[src/rtl/serial_slave_pkg.sv]
// Shared types and elaboration helpers for the bit-serial slave port.
package serial_slave_pkg;

  typedef enum logic [2:0] {
    ST_IDLE,
    ST_HDR,
    ST_WDATA,
    ST_WRITE,
    ST_RD_REQ,
    ST_RD_CAP,
    ST_SPLIT,
    ST_TX
  } state_t;

  // The header carries one address bit per cycle.
  function automatic int hdr_len(input int addr_w);
    return addr_w;
  endfunction

  // The burst field must fit inside the header window.
  function automatic bit burst_fits(input int addr_w, input int burst_w);
    return (burst_w + 1) <= addr_w;
  endfunction

endpackage

[src/rtl/serial_shifter_p.sv]
// LSB-first shift register with a bit counter; shifts are ignored once full
// unless i_clear restarts the count in the same cycle.
module serial_shifter_p #(
  parameter int W = 8
) (
  input  logic         clk,
  input  logic         reset,
  input  logic         i_clear,
  input  logic         i_load,
  input  logic [W-1:0] i_load_data,
  input  logic         i_shift,
  input  logic         i_bit,
  output logic [W-1:0] o_data,
  output logic [W-1:0] o_data_next,
  output logic         o_bit,
  output logic         o_last
);

  localparam int CW = $clog2(W + 1);

  logic [W-1:0]  r_data;
  logic [CW-1:0] r_cnt;
  logic [CW-1:0] w_cnt_base;
  logic          w_shift_ok;
  logic [W:0]    w_cat;

  assign w_cnt_base  = i_clear ? '0 : r_cnt;
  assign w_shift_ok  = i_shift && (w_cnt_base != CW'(W));
  assign w_cat       = {i_bit, r_data};
  assign o_data_next = w_shift_ok ? w_cat[W:1] : r_data;
  assign o_last      = w_shift_ok && (w_cnt_base == CW'(W - 1));
  assign o_data      = r_data;
  assign o_bit       = r_data[0];

  always_ff @(posedge clk) begin
    if (reset) begin
      r_data <= '0;
      r_cnt  <= '0;
    end else if (i_load) begin
      r_data <= i_load_data;
      r_cnt  <= '0;
    end else begin
      r_data <= o_data_next;
      r_cnt  <= w_shift_ok ? w_cnt_base + CW'(1) : w_cnt_base;
    end
  end

endmodule

[src/rtl/serial_slave_port_p.sv]
// Bit-serial bus slave port: deserialises header and write beats, strobes one
// memory, serialises read beats back, and splits for slow slaves and bursts.
module serial_slave_port_p
  import serial_slave_pkg::*;
#(
  parameter int ADDR_W       = 12,
  parameter int DATA_W       = 8,
  parameter int BURST_W      = 8,
  parameter int DELAY_W      = 6,
  parameter int SPLIT_THRESH = 5,
  parameter int SPLIT_BEATS  = 8
) (
  input  logic               clk,
  input  logic               reset,
  input  logic [DELAY_W-1:0] slave_delay,
  input  logic               read_enable,
  input  logic               write_enable,
  input  logic               m_valid,
  input  logic               m_ready,
  input  logic               rx_address,
  input  logic               rx_burst,
  input  logic               rx_data,
  output logic               s_ready,
  output logic               s_valid,
  output logic               tx_data,
  output logic               split_enable,
  output logic [ADDR_W-1:0]  mem_addr,
  output logic [DATA_W-1:0]  mem_wdata,
  output logic               mem_wr,
  output logic               mem_rd,
  input  logic [DATA_W-1:0]  mem_rdata
);

  localparam int HDR_LEN = hdr_len(ADDR_W);
  localparam int BW1     = BURST_W + 1;
  localparam logic [BW1-1:0]     SPLIT_C  = BW1'(SPLIT_BEATS);
  localparam logic [DELAY_W-1:0] THRESH_C = DELAY_W'(SPLIT_THRESH);

  generate
    if (!burst_fits(ADDR_W, BURST_W)) begin : g_bad_params
      $error("serial_slave_port_p: BURST_W+1 must not exceed ADDR_W");
    end
  endgenerate

  state_t               r_state, w_state_next;
  logic                 r_is_read;
  logic [ADDR_W-1:0]    r_addr;
  logic [BW1-1:0]       r_beat_cnt;
  logic [DELAY_W-1:0]   r_split_cnt;

  logic w_run, w_start, w_hdr_shift, w_wd_shift, w_tx_shift;
  logic w_addr_last, w_data_last, w_tx_last, w_tx_bit;
  logic [HDR_LEN-1:0] w_addr_data, w_addr_next;
  logic [BW1-1:0]     w_burst, w_burst_next, w_beats, w_beat_inc;
  logic [DATA_W-1:0]  w_wdata, w_data_next, w_tx_word, w_tx_next;
  logic w_addr_bit, w_burst_bit, w_burst_last, w_data_bit;
  logic w_last_beat, w_wr_boundary, w_cap_boundary, w_split_done;
  logic [DELAY_W-1:0] w_split_len;
  logic w_unused_bits;

  assign w_run       = ~reset;
  assign w_start     = (r_state == ST_IDLE) && m_valid && (read_enable ^ write_enable);
  assign w_hdr_shift = w_start || ((r_state == ST_HDR) && m_valid);
  assign w_wd_shift  = (r_state == ST_WDATA) && m_valid;
  assign w_tx_shift  = (r_state == ST_TX) && m_ready;

  serial_shifter_p #(.W(HDR_LEN)) u_rx_addr (
    .clk(clk), .reset(reset), .i_clear(w_start), .i_load(1'b0), .i_load_data('0),
    .i_shift(w_hdr_shift), .i_bit(rx_address), .o_data(w_addr_data),
    .o_data_next(w_addr_next), .o_bit(w_addr_bit), .o_last(w_addr_last)
  );

  // Only the first BURST_W+1 header bits are kept; the shifter saturates after that.
  serial_shifter_p #(.W(BW1)) u_rx_burst (
    .clk(clk), .reset(reset), .i_clear(w_start), .i_load(1'b0), .i_load_data('0),
    .i_shift(w_hdr_shift), .i_bit(rx_burst), .o_data(w_burst),
    .o_data_next(w_burst_next), .o_bit(w_burst_bit), .o_last(w_burst_last)
  );

  serial_shifter_p #(.W(DATA_W)) u_rx_data (
    .clk(clk), .reset(reset), .i_clear(w_start || (r_state == ST_WRITE)), .i_load(1'b0),
    .i_load_data('0), .i_shift(w_wd_shift), .i_bit(rx_data), .o_data(w_wdata),
    .o_data_next(w_data_next), .o_bit(w_data_bit), .o_last(w_data_last)
  );

  serial_shifter_p #(.W(DATA_W)) u_tx_data (
    .clk(clk), .reset(reset), .i_clear(1'b0), .i_load(r_state == ST_RD_CAP),
    .i_load_data(mem_rdata), .i_shift(w_tx_shift), .i_bit(1'b0), .o_data(w_tx_word),
    .o_data_next(w_tx_next), .o_bit(w_tx_bit), .o_last(w_tx_last)
  );

  assign w_unused_bits = ^{w_addr_data, w_addr_bit, w_burst_next, w_burst_bit, w_burst_last,
                           w_data_next, w_data_bit, w_tx_word, w_tx_next};

  assign w_beats        = w_burst[0] ? (BW1'(w_burst[BW1-1:1]) + BW1'(1)) : BW1'(1);
  assign w_beat_inc     = r_beat_cnt + BW1'(1);
  assign w_last_beat    = (w_beat_inc == w_beats);
  assign w_wr_boundary  = ((w_beat_inc % SPLIT_C) == '0);
  assign w_cap_boundary = (r_beat_cnt != '0) && ((r_beat_cnt % SPLIT_C) == '0);
  assign w_split_len    = (slave_delay == '0) ? DELAY_W'(1) : slave_delay;
  assign w_split_done   = (r_split_cnt == w_split_len - DELAY_W'(1));

  always_comb begin
    w_state_next = r_state;
    s_ready      = 1'b0;
    s_valid      = 1'b0;
    tx_data      = 1'b0;
    split_enable = 1'b0;
    mem_wr       = 1'b0;
    mem_rd       = 1'b0;
    case (r_state)
      ST_IDLE: begin
        s_ready = w_run;
        if (w_start) w_state_next = ST_HDR;
      end
      ST_HDR: begin
        s_ready = w_run;
        if (w_addr_last) w_state_next = r_is_read ? ST_RD_REQ : ST_WDATA;
      end
      ST_WDATA: begin
        s_ready = w_run;
        if (w_data_last) w_state_next = ST_WRITE;
      end
      ST_WRITE: begin
        mem_wr = w_run;
        if (w_last_beat)        w_state_next = ST_IDLE;
        else if (w_wr_boundary) w_state_next = ST_SPLIT;
        else                    w_state_next = ST_WDATA;
      end
      ST_RD_REQ: begin
        mem_rd       = w_run;
        w_state_next = ST_RD_CAP;
      end
      ST_RD_CAP: begin
        if ((r_beat_cnt == '0) && (slave_delay >= THRESH_C)) w_state_next = ST_SPLIT;
        else if (w_cap_boundary)                              w_state_next = ST_SPLIT;
        else                                                  w_state_next = ST_TX;
      end
      ST_SPLIT: begin
        split_enable = w_run;
        if (w_split_done) w_state_next = r_is_read ? ST_TX : ST_WDATA;
      end
      ST_TX: begin
        s_valid = w_run;
        tx_data = w_run & w_tx_bit;
        if (w_tx_last) w_state_next = w_last_beat ? ST_IDLE : ST_RD_REQ;
      end
      default: w_state_next = ST_IDLE;
    endcase
  end

  assign mem_addr  = r_addr  & {ADDR_W{w_run}};
  assign mem_wdata = w_wdata & {DATA_W{w_run}};

  always_ff @(posedge clk) begin
    if (reset) begin
      r_state     <= ST_IDLE;
      r_is_read   <= 1'b0;
      r_addr      <= '0;
      r_beat_cnt  <= '0;
      r_split_cnt <= '0;
    end else begin
      r_state <= w_state_next;
      if (w_start) begin
        r_is_read  <= read_enable;
        r_beat_cnt <= '0;
      end
      // The address shifter's next value already includes this cycle's last header bit.
      if ((r_state == ST_HDR) && w_addr_last) r_addr <= w_addr_next[ADDR_W-1:0];
      if ((r_state == ST_WRITE) || w_tx_last) begin
        r_addr     <= r_addr + ADDR_W'(1);
        r_beat_cnt <= w_beat_inc;
      end
      r_split_cnt <= ((r_state == ST_SPLIT) && !w_split_done) ? r_split_cnt + DELAY_W'(1) : '0;
    end
  end

endmodule

[config.mk]
export PLATFORM = asap7
export DESIGN_NAME = serial_slave_port_p
export DESIGN_NICKNAME = d
export VERILOG_FILES = /design/src/rtl/serial_slave_pkg.sv /design/src/rtl/serial_shifter_p.sv /design/src/rtl/serial_slave_port_p.sv
export SDC_FILE = /design/constraint.sdc
export NUM_CORES = 1
export LEC_CHECK = 0
export BUFFER_PORTS_ARGS = -buffer_cell BUFx2_ASAP7_75t_R
export CAP_MARGIN = 25
export CORE_MARGIN = 1.2
export CORE_UTILIZATION = 45
export CORNER = BC
export CTS_CLUSTER_DIAMETER = 8
export DETAILED_ROUTE_END_ITERATION = 10
export PLACE_DENSITY = 0.68
export SLEW_MARGIN = 40
export SYNTH_ARGS = -nofsm -noshare
export SYNTH_HDL_FRONTEND = slang
export SYNTH_SLANG_ARGS = --single-unit
[constraint.sdc]
# times in ps, capacitances in fF
create_clock -name clk -period 240 [get_ports clk]
set_input_delay 24 -clock clk [delete_from_list [all_inputs] [get_ports clk]]
set_output_delay 24 -clock clk [all_outputs]
set_load 0.5 [all_outputs]
==> results of run 1 <==
==> per-layer routing <==
metal | vias to the layer above | track usage
M7 | - | 0
M6 | 2 | 0
M5 | 2 | 0.0311
M4 | 44 | 0.0180
M3 | 217 | 0.150
M2 | 2855 | 0.161
M1 | 2161 | -
==> power groups by stage <==
stage | logic (W) | clock network [W] | registers, W
floorplan | 0.000573 | 0 | 0.000796
detailed placement | 0.000681 | 0 | 0.000805
global route | 0.000726 | 0.000590 | 0.000788
CTS | 0.000688 | 0.000575 | 0.000783
finish | 0.000694 | 0.000569 | 0.000781
global placement | 0.000674 | 0 | 0.000804
==> cells in the mapped netlist (2+ instances only) <==
library cell  count
AND2x2           38
AND3x1           27
AND4x1            8
AO21x1           39
AO221x1           6
AO32x1            3
AOI211x1         12
AOI21x1          13
BUFx2            29
BUFx3             4
BUFx6f            2
DFFHQNx1         84
INVx1            53
NAND2x1          41
NOR2x1           52
OA211x2          29
OA21x2           21
OAI21x1          13
OR2x2            13
OR3x1            45
OR4x1             8
OR5x1             5
XNOR2x1           2
XNOR2x2          19
XOR2x2            7
==> critical path, delay by kind of cell, from the launching register on <==
| family | cells | cell delay [ps] |
|---|---|---|
| and+or+nand+nor | 6 | 130 |
| DFF | 1 | 48 |
| AOI/OAI and AO/OA | 2 | 41 |
==> cell families (layout without fill, tap and decap cells) <==
family                 after synthesis  in the layout  share of synthesized area
XOR/XNOR                            28             28                     0.0628
AO/OA/AOI/OAI                      141            141                      0.223
buffers and inverters               90            178                     0.0729
flip-flops                          84             84                      0.340
AND/OR/NAND/NOR                    241            241                      0.301
==> how the worst max path moves through the flow <==
stage,end,slack [ps],cells after the start
finish,r_addr[7]$_SDFFE_PP0P_,7,8
global route,r_addr[7]$_SDFFE_PP0P_,0.5,8
CTS,r_addr[7]$_SDFFE_PP0P_,9,8
detailed placement,r_state[0]$_SDFFE_PP0P_,4,9
global placement,r_state[0]$_SDFFE_PP0P_,7,9
floorplan,u_rx_data.o_data[7]$_SDFFE_PP0P_,-3,8
==> metrics by stage <==
step / utilization / TNS [ps] / std cells / area [um^2] / hold WS, ps
finish: 0.536 / 0 / 764 / 83.8 / 4.52
global route: 0.536 / 0 / 764 / 83.8 / 1.77
CTS: 0.535 / 0 / 762 / 83.6 / 0.175
detailed placement: 0.509 / 0 / 735 / 79.5 / 41.4
global placement: 0.509 / 0 / 735 / 79.5 / 40.8
floorplan: - / -5.66 / 584 / 72.0 / 29.2
==> state kept, by name (all words and copies together) (netlist names) <==
signal	flops
u_rx_addr.o_data	12
u_rx_burst.o_data	9
u_rx_burst.r_cnt	4
u_rx_data.o_data	8
r_state	3
u_tx_data.r_cnt	4
u_rx_data.r_cnt	4
u_tx_data.o_data	8
r_addr	12
u_rx_addr.r_cnt	4
r_beat_cnt	9
r_is_read	1
r_split_cnt	6
==> layout make-up <==
cell class	count	area, um^2	share of cell area
Clock buffer	16	3.25	0.0388
Inverter	54	2.38	0.0284
Multi-Input combinational cell	410	42.3	0.504
Sequential cell	84	24.5	0.292
Tap cell	92	2.68	0.0320
Timing Repair Buffer	108	8.75	0.104
==> timing repair <==
item                                    CTS  global route
hold buffers                             11             1
endpoints found under the setup margin    0             1
resized for setup                         0             0
hold endpoints to repair                 11             1
setup buffers                             0             1
==> impl_results.md, run 1 <==
* Status: finished clean
* DP Worst Slack at 3.82 ps
* Crit Path Class: reg -> reg
* Die Height at 15.0 um
* RR Startpoint: r_state[2]$_SDFFE_PP0P_
* Crit path top cell by count: OR3x1
* Global router's overall resource usage at 0.0741
* Pwr/cell area at 24,400 nW/um^2
* Pint at 0.00142 W
* Top-area cell type share of the netlist area at 0.340
* Final period utilization at 0.972
* Worst min-delay path class: in -> reg
* # fillers at 780
* Post-synth top area cell: DFFHQNx1
* Vias in the first global route at 5,112
* Wire per inst at 1.77 um
* Drt total wl at 1350 um
* Die W at 15.0 um
* Clock Path Buffers at 2
* Num ports at 49
* R2R depth at 8
* DIE AREA at 226 um^2
* Reg2Reg Setup Slack at 7 ps
* CTS tree: built
* Post-route ant nets at 0
* Slew Viols, Final at 0
* Yosys reg bits at 84
* Synth Warn # at 1
* Final routed DRC violation total at 0
* Syn Area/Cell at 0.123 um^2
* Pin count of the biggest net entering global routing at 49
* Worst Slack Setup Final at 6.83 ps
* Avg Vias per Cell at 6.91
* HP Start: rx_data
* Clock power share at 0.278
* Port Buffers at 48
* CORE AREA at 156 um^2
* Distinct cells, synth at 36
* Critical Path Start: r_state[2]$_SDFFE_PP0P_
* Max cap viols at 0
* Starting density of the core at 0.461
* Sw frac at 0.304
* Worst vdd ir at 0.00536 V
* Worst EP required at 277 ps
* Max Fclk at 4.29 GHz
* Worst Tran Pin Value at 112 ps
* Post-synthesis sequential area ratio at 0.340
* CP peak stage delay at 48 ps
* Most common cell after layout, fill and taps aside: DFFHQNx1
* Hold Vio Cnt, Final at 0
* Syn_nets at 607
* RR Endpoint: r_addr[7]$_SDFFE_PP0P_
* Reg power frac at 0.382
* DR pass1 iterations at 4
* CP cell instances: NAND2x1, OR3x1, OR3x1, OR4x2, AND2x2, AO21x1, AO221x1, NOR2x1
* Combinational share of power at 0.339
* Core Rows at 46
* Proportion of layout cells with a drive suffix above 1 at 0.384
* Nets at 690
* Initial DRC Count at 132
* Setup crit end kind: register
* Clock root buffer: BUFx4
* Global route overflow at 0
* Slowest-stage cell, CP: DFFHQNx1
* Area Overhead vs Synth at 16.4%
* Max Clock Skew at 3.37 ps
* Synth Cell Area at 72.0 um^2
* First-pass GRT wire length at 2230 um
* Gpl congestion at 0.576
* RSZ-0062 raised after global routing: false
* Clock-pin slew on the worst setup and hold paths at 21 ps
* M2 WL at 546 um
* CTS Sinks at 84
* Fin crit period at 233 ps
* Synth area leaders: DFFHQNx1 34%, NOR2x1 6.3%, OR3x1 5.5%
* Ant. Diodes at 0
* Num CTS Buffers at 9
* Cells after synthesis at 584
* Hold Path End: u_rx_data.o_data[7]$_SDFFE_PP0P_
* Commonest non-fill, non-tap cells in the layout: 83 x DFFHQNx1, 60 x BUFx2, 53 x INVx1
* Hold path cells at 3
* Worst skew pair latency at 50 ps
* Total chip power at 0.00204 W
* Ys async rst share at 0
* Final Setup Violations at 0
* WP data arrival at 271 ps
* Net Switching at 0.000622 W
* Ys flop type: DFFHQNx1
* Slew headroom at 0.651
* Crit-path max FO at 11
* M3 WL at 666 um
* DP HPWL at 997 um
* Startpoint type of the worst setup path: register
* Via Count at 5,281
* Leak Pwr at 56.7 nW
* M4 wire length at 84 um
* Htree depth at 3
Power figures use the tool's default switching activity.
==> run 2, diff against run 1 <==
Settings changed: ABC_AREA set to 1, CORE_ASPECT_RATIO set to 1.75.
==> run 2 against run 1 <==
Against the previous run: clock skew increased by 0.20 ps; largest power group is now combinational logic; critical endpoint is now r_addr[5]$_SDFFE_PP0P_; largest cell class unchanged; clock power is 32% lower; cell area grew 6.5%; via count up 2.0%; critical path depth up 3; setup slack lost 0.28 ps; area after synthesis increased by 7.4%; cell count up 11%.
==> impl_results.md, run 2 <==
* Syn Area/Cell at 0.122 um^2 (-0.94%)
* Synth Warn # at 1 (unchanged)
* CP cell instances: NOR2x2, AND2x2, NAND2x1, NOR2x1, NAND2x2, NAND2x2, INVx2, BUFx6f, OR3x1, OA21x2, OAI22x1
* DR pass1 iterations at 4 (unchanged)
* Worst vdd ir at 0.00623 V (+16%)
* Die Height at 19.7 um (+31%)
* Synth Cell Area at 77.3 um^2 (+7.4%)
* Final Setup Violations at 0 (unchanged)
* Wire per inst at 1.71 um (-3.4%)
* DIE AREA at 243 um^2 (+7.3%)
* Slowest-stage cell, CP: DFFHQNx2
* Total negative slack at 0 ps (unchanged)
* Pwr/cell area at 21,200 nW/um^2 (-13%)
* RSZ-0062 raised after global routing: false
* CTS Sinks at 84 (unchanged)
* Count leader, synth: DFFHQNx1
* Clock Path Buffers at 2 (unchanged)
* Max Fclk at 4.28 GHz (-0.12%)
* Max Clock Skew at 3.57 ps (+0.204 ps)
* Port Buffers at 48 (unchanged)
* Pin count of the biggest net entering global routing at 27 (-45%)
* Area Overhead vs Synth at 15.5%
* Top-area cell type share of the netlist area at 0.317 (-0.0234)
* Post-synth top area cell: DFFHQNx1
* Clock-pin slew on the worst setup and hold paths at 21 ps (about the same)
* Worst skew pair latency at 49 ps (about the same)
* Drt total wl at 1450 um (+7.6%)
* Status: finished clean
* Die W at 12.3 um (-18%)
* DP Worst Slack at 1.47 ps (-2.35 ps)
* Post-route ant nets at 0 (unchanged)
* Cells after synthesis at 633 (+8.4%)
* CORE AREA at 167 um^2 (+7.0%)
* WP data arrival at 268 ps (-2 ps)
* First-pass GRT wire length at 2430 um (+8.9%)
* Synth area leaders: DFFHQNx1 32%, NOR2x1 9.4%, AOI21x1 6.6%
* Slew headroom at 0.742 (+0.0912)
* Startpoint type of the worst setup path: register
* Worst Path Buf+Inv at 2 (+2)
* Num ports at 49 (unchanged)
* CTS tree: built
* Gpl congestion at 0.573 (-0.54%)
* Distinct cells, synth at 39 (+8.3%)
* Core Rows at 63 (+37%)
* Cell Area, Placed at 86.6 um^2 (+8.8%)
* CP peak stage delay at 57 ps (+9 ps)
* Commonest cells post-synth: 84 x DFFHQNx1, 83 x NOR2x1, 78 x INVx1
* DP HPWL at 1160 um (+17%)
* Crit Path Class: reg -> reg
* Final routed DRC violation total at 0 (unchanged)
* Vias in the first global route at 5,457 (+6.7%)
* Global route overflow at 0 (unchanged)
* Proportion of layout cells with a drive suffix above 1 at 0.337 (-0.0474)
* Syn_nets at 656 (+8.1%)
* Count of non-filler cells in the finished layout at 851 (+11%)
* Yosys reg bits at 84 (unchanged)
* # fillers at 881 (+13%)
* Crit-path max FO at 12 (+1)
* Total chip power at 0.00189 W (-7.4%)
* Num CTS Buffers at 9 (unchanged)
* Starting density of the core at 0.462 (+0.00170)
* Worst min-delay path class: in -> reg
* Clock root buffer: BUFx4
* Most common cell after layout, fill and taps aside: NOR2x1
* Worst Tran Pin Value at 82.6 ps (-29.2 ps)
* Max cap viols at 0 (unchanged)
* Post-synthesis sequential area ratio at 0.317 (-0.0234)
* Ys async rst share at 0 (unchanged)
* Worst EP required at 275 ps (-2 ps)
* Leak Pwr at 58.5 nW (+3.2%)
* Setup crit end kind: register
* Slew Viols, Final at 0 (unchanged)
* Top delay family on crit path: simple AND/OR/NAND/NOR gates
* Fin area at 89.3 um^2 (+6.5%)
* Global router's overall resource usage at 0.0760 (+0.00190)
* Final period utilization at 0.973 (+0.00118)
* Initial DRC Count at 70 (-47%)
* Hold Vio Cnt, Final at 0 (unchanged)
* Placed cell count at 827 (+13%)
* Ant. Diodes at 0 (unchanged)
* Avg Vias per Cell at 6.33 (-8.5%)
* Worst Slack Setup Final at 6.55 ps (-0.282 ps)
* Fin crit period at 233 ps (+0.282 ps)
* Crit path top cell by count: NAND2x2
* Via Count at 5,384 (+2.0%)
* Ys flop type: DFFHQNx1
* Nets at 743 (+7.7%)
* Commonest non-fill, non-tap cells in the layout: 83 x NOR2x1, 82 x DFFHQNx1, 77 x INVx1
* Htree depth at 3 (unchanged)
## run 2: power breakdown
group	internal [W]	total, W	switching (W)
sequential	0.000675	0.000748	0.0000728
combinational	0.000332	0.000761	0.000429
clock	0.000198	0.000385	0.000188
total	0.00120	0.00189	0.000689
## run 2: final cells by class
| class | instances | area, um^2 | area share |
|---|---|---|---|
| Sequential cell | 84 | 24.5 | 0.275 |
| Clock buffer | 14 | 1.85 | 0.0207 |
| Tap cell | 126 | 3.67 | 0.0411 |
| Timing Repair Buffer | 104 | 8.50 | 0.0952 |
| Inverter | 85 | 3.94 | 0.0441 |
| Multi-Input combinational cell | 436 | 46.7 | 0.523 |
| Clock inverter | 2 | 0.146 | 0.00163 |
## run 2: cells by family (layout without fill, tap and decap cells)
group | count (synthesis) | count (layout) | synth area share
AND/OR/NAND/NOR | 230 | 230 | 0.293
XOR/XNOR | 30 | 30 | 0.0623
AO/OA/AOI/OAI | 176 | 176 | 0.248
buffers and inverters | 113 | 205 | 0.0802
flip-flops | 84 | 84 | 0.317
## run 2: worst paths after layout
kind | start | to | slack (ps) | cells past startpoint
min reg2reg | u_rx_addr.o_data[8]$_SDFF_PP0_ | u_rx_addr.o_data[8]$_SDFF_PP0_ | 38 | 1
max | r_state[1]$_SDFFE_PP0P_ | r_addr[5]$_SDFFE_PP0P_ | 7 | 11
min | mem_rdata[6] | u_tx_data.o_data[6]$_SDFFE_PP0P_ | 3 | 3
max reg2reg | r_state[1]$_SDFFE_PP0P_ | r_addr[5]$_SDFFE_PP0P_ | 7 | 11
## run 2: worst min-delay path: stages
cell    delay, ps
BUFx2          11
AO32x1         15
AO32x1         13
## run 2: repair_timing
action	CTS	global route
setup buffers	0	1
gates resized for setup	0	5
setup endpoints to repair	0	14
hold buffers	6	1
endpoints found under the hold margin	6	1
## run 2: layer usage
metal  vias to the layer above  GRT usage  wire length [um]
M5                           0     0.0232                47
M2                        2893      0.139               487
M4                          42     0.0178                81
M3                         214      0.182               838
M6                           0          0                 0
M7                           -          0                 0
M1                        2235          -                 -
## run 2: per-stage QoR
stage               utilization  hold slack (ps)
floorplan                     -             29.6
global placement          0.518             38.1
detailed placement        0.518             38.0
CTS                       0.532            0.271
global route              0.534            0.369
finish                    0.534             3.14
==> run 3, diff against run 2 <==
Settings changed: PLACE_DENSITY 0.68 to unset, PLACE_DENSITY_LB_ADDON set to 0.3, SLEW_MARGIN 40 to unset.
==> run 3 against run 2 <==
Against the previous run: cell count grew 0.59%; via count shrank 0.50%; largest cell class unchanged; count of clock-buffer cells in the layout shrank 2; core utilization grew 0.40 points; fmax shrank 0.14%; critical path depth is the same; die area is the same; first-iteration DRC count grew 40%; critical endpoint is now r_state[0]$_SDFFE_PP0P_; register-to-register slack is essentially flat; cell area grew 0.75%; critical path type unchanged; sequential share of layout area shrank 0.22 points.
==> impl_results.md, run 3 (synthesis gave the netlist of run 2 again) <==
* Status: finished clean
* Final routed DRC violation total at 0 (unchanged)
* Sw frac at 0.366 (+0.00160)
* Post-route ant nets at 0 (unchanged)
* Clock-pin slew on the worst setup and hold paths at 21 ps (about the same)
* Worst vdd ir at 0.00635 V (+2.0%)
* Clock power share at 0.201 (-0.002)
* R2R depth at 11 (unchanged)
* Wire per inst at 1.68 um (-1.5%)
* Max cap viols at 0 (unchanged)
* Die Height at 19.7 um (unchanged)
* Commonest non-fill, non-tap cells in the layout: 83 x NOR2x1, 83 x DFFHQNx1, 76 x INVx1
* Global route overflow at 0 (unchanged)
* Leak Pwr at 59.2 nW (+1.1%)
* Gpl congestion at 0.578 (+0.86%)
* Max Fclk at 4.28 GHz (-0.14%)
* Avg Vias per Cell at 6.26 (-1.1%)
* CTS tree: built
* Hold Path End: r_is_read$_SDFFE_PP0P_
* Port Buffers at 48 (unchanged)
* Net Switching at 0.000705 W (+2.3%)
* Starting density of the core at 0.462 (unchanged)
* Worst EP required at 282 ps (+7 ps)
* Placed cell count at 825 (-0.24%)
* Slew headroom at 0.706 (-0.0359)
* Htree depth at 3 (unchanged)
* Worst min-delay path class: in -> reg
* CP peak stage delay at 53 ps (-4 ps)
* DR pass1 iterations at 2 (-2)
* Nets at 748 (+0.67%)
* Num CTS Buffers at 9 (unchanged)
* Total chip power at 0.00193 W (+1.8%)
* WP data arrival at 276 ps (+7 ps)
* Slew Viols, Final at 0 (unchanged)
* Area Overhead vs Synth at 16.4%
* CORE AREA at 167 um^2 (unchanged)
* Proportion of layout cells with a drive suffix above 1 at 0.344 (+0.00728)
* Reg2Reg Setup Slack at 6 ps (about the same)
* Crit-path max FO at 6 (-6)
* Pwr/cell area at 21,400 nW/um^2 (+1.1%)
* Startpoint type of the worst setup path: register
* Global router's overall resource usage at 0.0751 (-0.000917)
* Num ports at 49 (unchanged)
* Fin crit period at 234 ps (+0.327 ps)
* RSZ-0062 raised after global routing: true
* HP Start: read_enable
* First-pass GRT wire length at 2390 um (-1.6%)
* Core Rows at 63 (unchanged)
* CTS Sinks at 84 (unchanged)
* Crit Path Class: reg -> reg
* Pin count of the biggest net entering global routing at 50 (+85%)
* Count of non-filler cells in the finished layout at 856 (+0.59%)
* Slowest-stage cell, CP: DFFHQNx2
* CP cell instances: BUFx3, NOR2x2, AND3x2, NAND2x1, NOR2x1, NAND3x2, AOI21x1, NAND2x2, NOR2x2, NAND2x1, AND3x1
* Setup crit end kind: register
* DIE AREA at 243 um^2 (unchanged)
* Hold Vio Cnt, Final at 0 (unchanged)
* Worst skew pair latency at 48 ps (about the same)
* Reg power frac at 0.384 (-0.011)
* Final period utilization at 0.974 (+0.00136)
* Max Clock Skew at 3.49 ps (-0.0815 ps)
* Final Setup Violations at 0 (unchanged)
* Clock root buffer: BUFx4
* Clock Path Buffers at 2 (unchanged)
* Hold path cells at 3 (unchanged)
* Die W at 12.3 um (unchanged)
* Vias in the first global route at 5,316 (-2.6%)
* DP HPWL at 1150 um (-0.85%)
* Combinational share of power at 0.415 (+0.013)
* RR Startpoint: r_state[0]$_SDFFE_PP0P_
* Drt total wl at 1440 um (-0.96%)
* Worst Tran Pin Value at 94.1 ps (+11.5 ps)
* Pint at 0.00122 W (+1.6%)
* Via Count at 5,357 (-0.50%)
* Fin util at 0.538 (+0.00401)
* Initial DRC Count at 98 (+40%)
* Ant. Diodes at 0 (unchanged)
* Total negative slack at 0 ps (unchanged)
* RR Endpoint: r_state[0]$_SDFFE_PP0P_
run 3: what timing repair did:
| action | in CTS | in global routing |
|---|---|---|
| resized for setup | 0 | 7 |
| setup buffers | 0 | 5 |
| endpoints found under the setup margin | 0 | 15 |
| hold endpoints to repair | 6 | 4 |
| hold buffers | 6 | 4 |
run 3: metrics by stage:
step | cell area, um^2 | worst slack, ps | hold WS, ps
global route | 90.0 | -1.29 | 0.722
floorplan | 77.3 | 3.82 | 29.6
finish | 90.0 | 6.22 | 3.81
global placement | 86.6 | 5.03 | 38.3
detailed placement | 86.6 | 3.03 | 39.4
CTS | 89.0 | 3.21 | 0.197
run 3: worst max path at each step:
stage / start / endpoint / slack, ps / cells past startpoint
5_1_grt: r_state[1]$_SDFFE_PP0P_ / r_addr[5]$_SDFFE_PP0P_ / -1 / 12
3_3_place_gp: r_state[0]$_SDFFE_PP0P_ / r_addr[9]$_SDFFE_PP0P_ / 5 / 9
6_report: r_state[0]$_SDFFE_PP0P_ / r_state[0]$_SDFFE_PP0P_ / 6 / 11
2_1_floorplan: u_rx_burst.o_data[2]$_SDFFE_PP0P_ / r_state[1]$_SDFFE_PP0P_ / 4 / 11
3_5_place_dp: r_state[0]$_SDFFE_PP0P_ / r_addr[9]$_SDFFE_PP0P_ / 3 / 9
4_1_cts: r_state[1]$_SDFFE_PP0P_ / r_addr[1]$_SDFFE_PP0P_ / 3 / 12
run 3: power by group through the flow:
stage / combinational, W / sequential [W] / clock (W)
global route: 0.000836 / 0.000746 / 0.000410
detailed placement: 0.000777 / 0.000763 / 0
CTS: 0.000781 / 0.000740 / 0.000395
floorplan: 0.000642 / 0.000753 / 0
global placement: 0.000770 / 0.000762 / 0
finish: 0.000800 / 0.000740 / 0.000389
run 3: cell type report:
| cell class | instances | area (um^2) |
|---|---|---|
| timing repair buffer | 109 | 9.07 |
| inverter | 85 | 3.95 |
| clock inverter | 4 | 0.321 |
| tap | 126 | 3.67 |
| multi-input combinational | 436 | 46.7 |
| clock buffer | 12 | 1.71 |
| fill | 916 | 77.2 |
| sequential | 84 | 24.5 |
run 3: worst max-delay path: cells and delay by family, from the launching register on:
family	cells	cell delay (ps)
AOI/OAI and AO/OA	1	19
buffers and inverters	1	23
DFF	1	53
and+or+nand+nor	9	131
run 3: metal layers:
layer / GRT usage / wire [um]
M2: 0.145 / 516
M3: 0.175 / 814
M4: 0.0130 / 55
M5: 0.0265 / 53
M6: 0 / 0
M7: 0 / 0
